==> config.mk <==
export PLATFORM = asap7
export DESIGN_NAME = mem_access
export DESIGN_NICKNAME = d
export VERILOG_FILES = /design/src/rtl/mem_access.sv
export SDC_FILE = /design/constraint.sdc
export NUM_CORES = 1
export LEC_CHECK = 0
export ABC_AREA = 0
export BUFFER_PORTS_ARGS = -buffer_cell BUFx3_ASAP7_75t_R
export CAP_MARGIN = 40
export CORE_MARGIN = 1.2
export CORE_UTILIZATION = 44
export CORNER = BC
export CTS_BUF_LIST = BUFx2_ASAP7_75t_R
export CTS_CLUSTER_SIZE = 14
export DETAILED_ROUTE_END_ITERATION = 6
export PLACE_DENSITY_LB_ADDON = 0.12
export SLEW_MARGIN = 20
export SYNTH_ARGS = -nofsm -noshare
export SYNTH_HDL_FRONTEND = slang
export SYNTH_SLANG_ARGS = --single-unit
==> constraint.sdc <==
# times in ps, capacitances in fF
create_clock -name clk -period 260 [get_ports clk]
set_input_delay 39 -clock clk [delete_from_list [all_inputs] [get_ports clk]]
set_output_delay 39 -clock clk [all_outputs]
set_load 0.5 [all_outputs]
==> src/rtl/mem_access.sv <==
// mem_access: memory stage issuing one req/gnt/rvalid bus transaction per load/store.
// Formats load data and registers the writeback triple.
module mem_access #(
  parameter int BUS_TIMEOUT = 255
) (
  input  logic        clk,
  input  logic        rst_b,
  input  logic        lb_exe,
  input  logic        lh_exe,
  input  logic        lbu_exe,
  input  logic        lhu_exe,
  input  logic        lw_exe,
  input  logic        sb_exe,
  input  logic        sh_exe,
  input  logic        sw_exe,
  input  logic [31:0] mem_addr_exe,
  input  logic [31:0] reg_rdata2_exe,
  input  logic        reg_wen_exe,
  input  logic [4:0]  reg_waddr_exe,
  input  logic [31:0] reg_wdata_exe,
  output logic        hold_mem,
  output logic        dbus_req,
  output logic        dbus_we,
  output logic [31:0] dbus_addr,
  output logic [3:0]  dbus_be,
  output logic [31:0] dbus_wdata,
  input  logic        dbus_gnt,
  input  logic        dbus_rvalid,
  input  logic [31:0] dbus_rdata,
  output logic        reg_wen_mem,
  output logic [4:0]  reg_waddr_mem,
  output logic [31:0] reg_wdata_mem,
  output logic        bus_err_mem
);
  localparam int CW = BUS_TIMEOUT > 255 ? $clog2(BUS_TIMEOUT + 1) : 8;
  typedef enum logic [1:0] {IDLE, REQ, RESP, DONE} state_t;
  state_t state;
  logic [CW-1:0] cnt;
  logic we, sgn;
  logic [1:0] sz, a, ea;
  logic [4:0] waddr;
  logic [31:0] ldata, fmt;
  logic [7:0] rb;
  logic [15:0] rh;
  logic mem_op, is_b, is_h, is_st, timeout;
  assign mem_op = lb_exe | lh_exe | lbu_exe | lhu_exe | lw_exe | sb_exe | sh_exe | sw_exe;
  assign is_b = lb_exe | lbu_exe | sb_exe;
  assign is_h = lh_exe | lhu_exe | sh_exe;
  assign is_st = sb_exe | sh_exe | sw_exe;
  assign ea = mem_addr_exe[1:0];
  assign timeout = cnt == CW'(BUS_TIMEOUT - 1);
  assign hold_mem = state == IDLE ? mem_op : state != DONE;
  // sz: 0 byte, 1 half, 2 word
  assign rb = dbus_rdata[{a, 3'b000} +: 8];
  assign rh = a[1] ? dbus_rdata[31:16] : dbus_rdata[15:0];
  assign fmt = sz == 2'd0 ? {{24{sgn & rb[7]}}, rb} :
               sz == 2'd1 ? {{16{sgn & rh[15]}}, rh} : dbus_rdata;
  always_ff @(posedge clk or negedge rst_b) begin
    if (!rst_b) begin
      state <= IDLE;
      cnt <= '0;
      we <= 1'b0;
      sgn <= 1'b0;
      sz <= 2'd0;
      a <= 2'd0;
      waddr <= 5'd0;
      ldata <= 32'd0;
      dbus_req <= 1'b0;
      dbus_we <= 1'b0;
      dbus_addr <= 32'd0;
      dbus_be <= 4'd0;
      dbus_wdata <= 32'd0;
      reg_wen_mem <= 1'b0;
      reg_waddr_mem <= 5'd0;
      reg_wdata_mem <= 32'd0;
      bus_err_mem <= 1'b0;
    end else begin
      bus_err_mem <= 1'b0;
      case (state)
        IDLE:
          if (mem_op) begin
            state <= REQ;
            cnt <= '0;
            dbus_req <= 1'b1;
            dbus_we <= is_st;
            we <= is_st;
            dbus_addr <= {mem_addr_exe[31:2], 2'b00};
            dbus_be <= is_b ? 4'b0001 << ea : is_h ? (ea[1] ? 4'b1100 : 4'b0011) : 4'b1111;
            dbus_wdata <= is_b ? {4{reg_rdata2_exe[7:0]}} :
                          is_h ? {2{reg_rdata2_exe[15:0]}} : reg_rdata2_exe;
            sz <= is_b ? 2'd0 : is_h ? 2'd1 : 2'd2;
            sgn <= lb_exe | lh_exe;
            a <= ea;
            waddr <= reg_waddr_exe;
            reg_wen_mem <= 1'b0;
          end else begin
            reg_wen_mem <= reg_wen_exe & (reg_waddr_exe != 5'd0);
            reg_waddr_mem <= reg_waddr_exe;
            reg_wdata_mem <= reg_wdata_exe;
          end
        REQ: begin
          reg_wen_mem <= 1'b0;
          cnt <= dbus_gnt ? '0 : cnt + 1'b1;
          if (dbus_gnt) begin
            dbus_req <= 1'b0;
            state <= we ? DONE : RESP;
          end else if (timeout) begin
            dbus_req <= 1'b0;
            bus_err_mem <= 1'b1;
            state <= DONE;
          end
        end
        RESP: begin
          reg_wen_mem <= 1'b0;
          cnt <= cnt + 1'b1;
          if (dbus_rvalid) begin
            ldata <= fmt;
            state <= DONE;
          end else if (timeout) begin
            bus_err_mem <= 1'b1;
            state <= DONE;
          end
        end
        DONE: begin
          // bus_err_mem is still high here when the access was aborted
          state <= IDLE;
          reg_wen_mem <= !we && !bus_err_mem && waddr != 5'd0;
          if (!we && !bus_err_mem) begin
            reg_waddr_mem <= waddr;
            reg_wdata_mem <= ldata;
          end
        end
      endcase
    end
  end
endmodule
==> results of run 1 <==
==> logic make-up after synthesis <==
logic type      Yosys count
compound gates          283
simple gates            259
buf+inv                 210
flops                   159
other cells               2
==> final cells by class <==
class | instances | area (um2)
repair buffers | 455 | 37.6
multi-input cells | 542 | 52.8
inverters | 151 | 6.60
clock buffers | 17 | 1.24
flip-flops and latches | 159 | 60.3
clock inverters | 14 | 1.94
tie cells | 161 | 7.04
well taps | 122 | 3.56
fillers | 1517 | 105
==> worst max-delay path: cells and delay by family (launching register included) <==
family | cells | cell delay (ps)
DFF | 1 | 51
buffers and inverters | 3 | 37
and+or+nand+nor | 2 | 57
==> report_power, final <==
part           switching [uW]  total (uW)  internal, uW
combinational            1120        2520          1400
clock                     379         510           132
sequential                254        1760          1500
total                    1750        4790          3040
==> registers in the layout (all words and copies together), names as in the netlist <==
register / flops
dbus_req: 1
dbus_wdata: 32
bus_err_mem: 1
dbus_be: 4
reg_waddr_mem: 5
dbus_addr: 30
sgn: 1
reg_wdata_mem: 32
sz: 2
reg_wen_mem: 1
cnt: 8
ldata: 32
state: 2
we: 1
waddr: 5
a: 2
==> timing repair <==
action,4_1_cts,5_1_grt
gates resized for setup,0,2
setup endpoints to repair,1,1
hold buffers,167,5
endpoints found under the hold margin,152,7
pin swaps,1,0
setup buffers,2,1
==> synthesized netlist by cell type (2+ instances only) <==
cell	count	share of area, %
OR4x1	7	0.57
NAND2x1	59	4.1
AND2x2	70	4.9
OA21x2	20	1.6
AO21x1	150	11
AND3x1	41	2.9
AOI21x1	23	2.2
AOI22x1	25	2.9
OA211x2	21	2.0
OA222x2	7	0.98
BUFx6f	5	0.58
OR3x1	11	0.77
NAND2x2	2	0.23
AO22x1	3	0.32
OR2x2	12	0.84
NOR2x1	51	3.6
OAI21x1	6	0.56
AO221x1	8	0.94
BUFx3	16	1.1
AO21x2	17	1.4
BUFx2	37	2.2
DFFASRHQNx1	159	48
OR5x1	2	0.19
INVx1	151	5.3
==> cell usage in the layout (no fill, tap or decap), types with 21 or more instances in the layout <==
cell type and count:
BUFx3 277, AND3x1 41, AOI21x1 23, OA211x2 21
BUFx2 189, AOI22x1 25, TIEHIx1 159, AND2x2 70
AO21x1 150, NAND2x1 59, INVx1 151, DFFASRHQNx1 159
NOR2x1 51
==> worst paths after layout <==
check | endpoint | startpoint
setup reg to reg | dbus_addr[26]$_DFFE_PN0P_ | state[1]$_DFFE_PN0P_
setup / recovery | hold_mem | state[0]$_DFFE_PN0P_
hold reg to reg | dbus_req$_DFFE_PN0P_ | dbus_req$_DFFE_PN0P_
min in group clk | ldata[25]$_DFFE_PN0P_ | dbus_rdata[25]
hold / removal | dbus_wdata[21]$_DFFE_PN0P_ | rst_b
max in group asynchronous | dbus_addr[26]$_DFFE_PN0P_ | rst_b
==> metrics by stage <==
| stage | cells | setup slack, ps |
|---|---|---|
| global route | 1621 | 2.27 |
| CTS | 1615 | 2.64 |
| global placement | 1415 | 23.7 |
| floorplan | 1072 | 64.6 |
| finish | 1621 | 11.7 |
| detailed placement | 1415 | 22.6 |
==> metal layers <==
layer | track usage [%] | up-vias
M7 | 0 | -
M6 | 0 | 0
M5 | 3.43 | 0
M4 | 5.05 | 129
M3 | 20.8 | 728
M2 | 24.1 | 5681
M1 | - | 3976
==> flow_summary.json, run 1 <==
{
  "ir_drop_v": 0.00940,
  "min_path_type": "input pin to asynchronous set/reset pin",
  "postSynthAreaPerCell_um2": 0.137,
  "wl_m3_um": 1520,
  "seq_area_frac_synth_pct": 48.4,
  "cts_buffers": 17,
  "syn_inst": 913,
  "grt_pass1_vias": 10000,
  "vias": 10500,
  "ant_nets": 0,
  "cts_tree": "built",
  "grt_max_degree": 66,
  "ctsRootBufferMaster": "BUFx2",
  "finalSetupTns_ps": 0,
  "topRoutingLayerUsed": "M5",
  "drv.max_cap_violation_count": 0,
  "dieWidth_um": 19.2,
  "m2_length_um": 1170,
  "synthAdderAreaFrac_pct": 0,
  "power_density_nw_per_um2": 28000,
  "drt_wl_total_um": 3270,
  "r2r_cells": 6,
  "final_core_util_pct": 62.0,
  "ys_seq_elements": 159,
  "crit_top_cell": "INVx1",
  "h-tree-depth": 4,
  "fin_nets": 1633,
  "r2r_slack_ps": 38,
  "required_ps": 221,
  "worst_path_largest_cell_delay_ps": 51,
  "slew_headroom_pct": 60.3,
  "max_freq_ghz": 4.03,
  "antennaDiodeCount": 0,
  "yosysUniqueCellTypes": 34,
  "path_cells": "INVx1 > OR4x2 > NAND2x2 > INVx1 > BUFx3",
  "synth_xor_area_share_pct": 0,
  "synthToLayoutAreaGrowth_pct": 37.2,
  "grt_setup_unrepaired": "false",
  "overflow": 0,
  "synth_comb_area_leader": "compound AO/OA/AOI/OAI gates",
  "clock_latency_ps": 65,
  "hold_ws_ps": 3.32,
  "start_util_pct": 45.2,
  "die_area_um2": 370,
  "status": "complete, no violations",
  "path_class": "flip-flop to output pin",
  "path_max_fanout": 4,
  "p_leak_uw": 0.0867,
  "drc": 0,
  "fin_crit_sh_pct": 95.5,
  "wl_per_cell_um": 2.02,
  "wl_m4_um": 438,
  "cts.path.max_buffers": 2,
  "postPlaceCellArea_um2": 155,
  "dr.pass1.iters": 4,
  "io_buffers": 253,
  "postLayoutCellArea_um2": 171,
  "fin_crit_ps": 248,
  "async_flop_share_pct": 100,
  "track_usage_pct": 10.8,
  "hold_violations": 0,
  "startpoint_type": "flip-flop",
  "drive_above_1_share_pct": 42.5,
  "yosys.area_share.simple_pct": 18.5,
  "synth_compound_area_share_pct": 23.8,
  "finalSetupViolations": 0,
  "die_h_um": 19.2,
  "cts_num_sinks": 159,
  "synthFlopType": "DFFASRHQNx1",
  "total_power_uw": 4790,
  "via_per_inst": 6.49,
  "drt_iter0_drc": 221,
  "syn_area_um2": 125,
  "core_region_area_um2": 276,
  "grt_pass1_wl_um": 5080,
  "skew_ps": 8.01,
  "cp_slowest_cell": "DFFASRHQNx1",
  "ys_warn_count": 1,
  "end_kind": "output pin",
  "worst_pin_slew_ps": 127,
  "clk_pin_slew_worst_paths_ps": 38,
  "place_congestion": 0.555,
  "fp-row-count": 61,
  "slew_violations": 0,
  "place_hpwl_um": 2360,
  "critPathArrivalTime_ps": 209,
  "io_pins": 256
}
(Power assumes the default switching activity.)
==> run 2: changes to the inputs <==
Settings changed: ABC_AREA 0 to 1, CTS_CLUSTER_DIAMETER set to 8.
==> run 2 against run 1 <==
Via count is 6.7% higher. Non-clock buffer count is 15 higher. Highest routed layer unchanged. Critical endpoint unchanged. Critical path depth stayed put. First-iteration DRC count is 5.0% higher.
==> flow_summary.json, run 2 <==
{
  "path_class": "flip-flop to output pin",
  "io_buffers": 253,
  "async_flop_share_pct": 100,
  "path_max_fanout": 6,
  "fin_crit_ps": 241,
  "drt_wl_total_um": 3380,
  "grt_setup_unrepaired": "false",
  "clock_latency_ps": 62,
  "worstReg2RegEnd": "dbus_wdata[13]$_DFFE_PN0P_",
  "cts.path.max_buffers": 2,
  "synth_top_area_share_pct": 41.7,
  "yosysMostFrequentCell": "INVx1",
  "end_kind": "output pin",
  "grt_pass1_vias": 10400,
  "status": "complete, no violations",
  "die_area_um2": 421,
  "drt_iter0_drc": 232,
  "reg_top3": "dbus_wdata: 32 flops, ldata: 32 flops, reg_wdata_mem: 32 flops",
  "r2r-start": "state[1]$_DFFE_PN0P_",
  "drc": 0,
  "syn_inst": 1114,
  "syn_area_um2": 145,
  "critPathArrivalTime_ps": 202,
  "final_core_util_pct": 59.6,
  "cts_tree": "built",
  "cts_buffers": 17,
  "ir_drop_v": 0.00704,
  "layout_common_cells": "BUFx3 (281), INVx1 (209), BUFx2 (200)",
  "grt_pass1_wl_um": 5360,
  "power_density_nw_per_um2": 27700,
  "path_cells": "INVx2 > NAND2x2 > INVx1 > NOR2x2 > BUFx3",
  "p_leak_uw": 0.0948,
  "dr.pass1.iters": 4,
  "drive_above_1_share_pct": 33.7,
  "drv.max_cap_violation_count": 0,
  "worst_path_largest_cell_delay_ps": 57,
  "r2r_cells": 6,
  "fin_crit_sh_pct": 92.8,
  "vias": 11200,
  "start_util_pct": 45.0,
  "hold_violations": 0,
  "max_freq_ghz": 4.15,
  "synth.area.top_cells": "DFFASRHQNx1 (42%), OAI21x1 (12%), AOI21x1 (9.9%), NAND2x1 (8.5%), NOR2x1 (8.1%)",
  "synthToLayoutAreaGrowth_pct": 32.4,
  "r2r_slack_ps": 25,
  "via_per_inst": 6.09,
  "track_usage_pct": 9.74,
  "synth_common_cells": "INVx1 (210), DFFASRHQNx1 (159), OAI21x1 (144)",
  "fp-row-count": 66,
  "finalSetupViolations": 0,
  "ant_nets": 0,
  "fin_nets": 1845,
  "overflow": 0,
  "synth_largest_area_cell": "DFFASRHQNx1",
  "place_hpwl_um": 2540,
  "die_h_um": 20.5,
  "dieWidth_um": 20.5,
  "worst_pin_slew_ps": 137,
  "ctsRootBufferMaster": "BUFx2",
  "place_congestion": 0.557,
  "grt_max_degree": 55,
  "slew_headroom_pct": 57.1,
  "required_ps": 221,
  "synthFlopType": "DFFASRHQNx1",
  "core_region_area_um2": 321,
  "cp_slowest_cell": "DFFASRHQNx1",
  "wl_per_cell_um": 1.83,
  "clk_pin_slew_worst_paths_ps": 33,
  "h-tree-depth": 4,
  "ys_warn_count": 1,
  "postSynthAreaPerCell_um2": 0.130,
  "finalSetupTns_ps": 0,
  "skew_ps": 4.86,
  "startpoint_type": "flip-flop",
  "antennaDiodeCount": 0,
  "slew_violations": 0,
  "yosysUniqueCellTypes": 32,
  "io_pins": 256,
  "ys_seq_elements": 159,
  "seq_area_frac_synth_pct": 41.7,
  "final_common_cell": "BUFx3",
  "min_path_type": "input pin to asynchronous set/reset pin",
  "cts_num_sinks": 159
}
-- run 2: worst max-delay path: cells and delay by family, from the launching register on --
kind / cells / cell delay, ps
flops: 1 / 57
buf+inv: 3 / 53
simple gates: 2 / 28
-- run 2: cell type report --
| cell class | count | area, um2 |
|---|---|---|
| sequential | 159 | 60.3 |
| clock inverter | 10 | 0.802 |
| tap | 132 | 3.85 |
| timing repair buffer | 470 | 39.4 |
| clock buffer | 21 | 1.53 |
| multi-input combinational | 677 | 69.3 |
| fill | 1824 | 130 |
| inverter | 213 | 9.37 |
| tie | 161 | 7.04 |
-- run 2: metrics by stage --
step	power [uW]	hold WS [ps]	area [um2]	worst slack (ps)	std cells
floorplan	4040	22.1	152	66.2	1273
global placement	4770	38.3	175	38.8	1626
detailed placement	4790	38.9	175	35.2	1626
CTS	5310	0.0312	190	4.02	1819
global route	5540	0.0998	192	6.24	1843
finish	5310	2.51	192	18.8	1843
-- run 2: kinds of logic (layout without fill, tap and decap cells) --
kind of cell	count (synthesis)	in the layout	share of synthesized area (%)
AOI/OAI and AO/OA	339	339	26.4
xor gates and xnor gates	1	1	0.111
buffers and inverters	276	714	10.4
DFF	159	159	41.7
other	2	161	0.0605
and+or+nand+nor	337	337	21.4
-- run 2: where the power goes --
group          switching [uW]  internal [uW]
registers                 213           1550
clock network             338            131
logic                    1720           1350
total                    2270           3030
-- run 2: how the worst max path moves through the flow --
stage	endpoint	slack, ps	from
floorplan	dbus_wdata[19]$_DFFE_PN0P_	66	state[1]$_DFFE_PN0P_
global placement	dbus_wdata[21]$_DFFE_PN0P_	39	state[1]$_DFFE_PN0P_
detailed placement	dbus_wdata[21]$_DFFE_PN0P_	35	state[1]$_DFFE_PN0P_
CTS	hold_mem	4	state[0]$_DFFE_PN0P_
global route	hold_mem	6	state[1]$_DFFE_PN0P_
finish	hold_mem	19	state[1]$_DFFE_PN0P_
-- run 2: metal layers --
layer	track usage (%)	vias to the layer above	routed length, um
M1	-	4446	-
M2	23.4	5980	1350
M3	18.3	665	1560
M4	3.48	131	347
M5	2.71	0	128
M6	0	0	0
M7	0	-	0
-- run 2: what timing repair did --
item,CTS,global route
hold endpoints to repair,153,18
setup buffers,1,6
hold buffers,161,18
setup endpoints to repair,1,1
gates resized for setup,0,1
pin swaps,0,1
==> run 3: changes to the inputs <==
Settings changed: REMOVE_ABC_BUFFERS set to 1.
==> run 3 against run 2 <==
Fmax is 3.7% lower. Clock power is 15% higher. Design area is 2.3% higher. Setup slack worse by 9.2 ps. Utilization is 1.4 points higher. Critical endpoint is now dbus_addr[2]$_DFFE_PN0P_. First-iteration DRC count is 6.0% higher. Routed wire length is 1.2% lower. Via count is 2.0% higher.
==> flow_summary.json, run 3 (synthesized netlist as in run 2, its figures left out) <==
{
  "fin_crit_ps": 250,
  "critPathArrivalTime_ps": 299,
  "wl_per_cell_um": 1.78,
  "min_path_type": "input pin to flip-flop",
  "ir_drop_v": 0.00730,
  "cts_num_sinks": 159,
  "max_freq_ghz": 3.99,
  "place_congestion": 0.548,
  "crit_end": "dbus_addr[2]$_DFFE_PN0P_",
  "grt_pass1_wl_um": 5330,
  "vias": 11400,
  "hold_violations": 0,
  "end_kind": "flip-flop",
  "io_pins": 256,
  "die_h_um": 20.5,
  "dieWidth_um": 20.5,
  "startpoint_type": "flip-flop",
  "io_buffers": 253,
  "path_max_fanout": 55,
  "clock_latency_ps": 65,
  "wl_m3_um": 1630,
  "fin_crit_sh_pct": 96.3,
  "p_leak_uw": 0.0966,
  "hold_ws_ps": 5.38,
  "required_ps": 309,
  "crit_top_cell": "NAND2x1",
  "fp-row-count": 66,
  "final_common_cell": "BUFx3",
  "drc": 0,
  "r2r-start": "state[1]$_DFFE_PN0P_",
  "dr.pass1.iters": 4,
  "drv.max_cap_violation_count": 0,
  "grt_setup_unrepaired": "true",
  "dp_cells": 1620,
  "ctsRootBufferMaster": "BUFx2",
  "grt_max_degree": 68,
  "wl_m4_um": 294,
  "drt_iter0_drc": 246,
  "finalSetupViolations": 0,
  "antennaDiodeCount": 0,
  "reg_top3": "dbus_wdata: 32 flops, ldata: 32 flops, reg_wdata_mem: 32 flops",
  "worstReg2RegEnd": "dbus_addr[2]$_DFFE_PN0P_",
  "multi_input_area_um2": 69.4,
  "clk_pin_slew_worst_paths_ps": 40,
  "path_cells": "NAND2x1 > INVx2 > NAND2x2 > BUFx24 > NAND2x1 > OAI21x1",
  "via_per_inst": 6.11,
  "slew_violations": 0,
  "core_region_area_um2": 321,
  "status": "complete, no violations",
  "slew_headroom_pct": 53.9,
  "overflow": 0,
  "path_class": "flip-flop to flip-flop",
  "fin_cells": 1874,
  "hold_depth": 6,
  "layout_common_cells": "BUFx3 (271), BUFx2 (238), INVx1 (208)",
  "ant_nets": 0,
  "cp_slowest_cell": "DFFASRHQNx1",
  "seqCellArea_um2": 60.3,
  "fin_nets": 1875,
  "synthToLayoutAreaGrowth_pct": 35.5,
  "r2r_cells": 6,
  "skew_ps": 6.36,
  "m2_length_um": 1250,
  "cts.path.max_buffers": 2,
  "startpoint": "state[1]$_DFFE_PN0P_",
  "worst_pin_slew_ps": 148,
  "h-tree-depth": 4,
  "grt_pass1_vias": 10800,
  "drt_wl_total_um": 3340,
  "start_util_pct": 45.0,
  "cts_tree": "built",
  "track_usage_pct": 9.61,
  "drive_above_1_share_pct": 35.0,
  "die_area_um2": 421,
  "fill_cells": 1798,
  "r2r_slack_ps": 10,
  "worst_path_largest_cell_delay_ps": 59,
  "cts_buffers": 17,
  "power_density_nw_per_um2": 27500,
  "place_hpwl_um": 2410
}
## run 3: layout make-up
cell class                      count  share of cell area [%]
Tie cell                          161                    3.60
Sequential cell                   159                    30.8
Clock inverter                     15                    1.41
Inverter                          213                    4.79
Tap cell                          132                    1.97
Clock buffer                       17                   0.633
Timing Repair Buffer              500                    21.4
Multi-Input combinational cell    677                    35.5
## run 3: power breakdown
group	total [uW]	internal, uW	switching, uW
Combinational	3090	1370	1710
Clock	538	141	397
Sequential	1770	1550	215
Total	5390	3070	2330
## run 3: how the worst min path moves through the flow
stage	from	endpoint	slack [ps]
3_3_place_gp	dbus_req$_DFFE_PN0P_	dbus_req$_DFFE_PN0P_	38
2_1_floorplan	rst_b	a[0]$_DFFE_PN0P_	22
4_1_cts	mem_addr_exe[12]	dbus_addr[12]$_DFFE_PN0P_	0.1
3_5_place_dp	dbus_req$_DFFE_PN0P_	dbus_req$_DFFE_PN0P_	38
5_1_grt	reg_rdata2_exe[23]	dbus_wdata[23]$_DFFE_PN0P_	0.3
6_report	reg_rdata2_exe[16]	dbus_wdata[16]$_DFFE_PN0P_	5
## run 3: routing by layer
metal / GRT usage [%] / part of all wire (%) / vias to the layer above
M2: 21.4 / 37 / 6210
M3: 19.1 / 49 / 568
M1: - / - / 4506
M6: 0 / 0 / 0
M7: 0 / 0 / -
M4: 3.46 / 8.8 / 163
M5: 3.11 / 4.9 / 2
## run 3: per-stage QoR
step | instance area (um2) | total power, uW | setup TNS [ps] | setup WS, ps | utilization [%]
3_3_place_gp | 176 | 4770 | 0 | 32.3 | 54.6
5_1_grt | 196 | 5630 | -2.96 | -2.96 | 60.9
4_1_cts | 193 | 5400 | 0 | 1.42 | 60.1
2_1_floorplan | 146 | 4070 | -18738 | -226 | -
6_report | 196 | 5390 | 0 | 9.55 | 60.9
3_5_place_dp | 176 | 4790 | 0 | 29.0 | 54.6
## run 3: repair_timing
item	in CTS	in global routing
endpoints found under the hold margin	153	36
gates resized for setup	0	3
setup buffers	1	0
hold buffers	187	34
pin swaps	0	1
setup endpoints to repair	1	2
## run 3: worst max-delay path, delay by kind of cell (launching register included)
family                 cells  cell delay, ps
AND/OR/NAND/NOR            3              71
AO/OA/AOI/OAI              1               9
buffers and inverters      2              49
flip-flops                 1              59
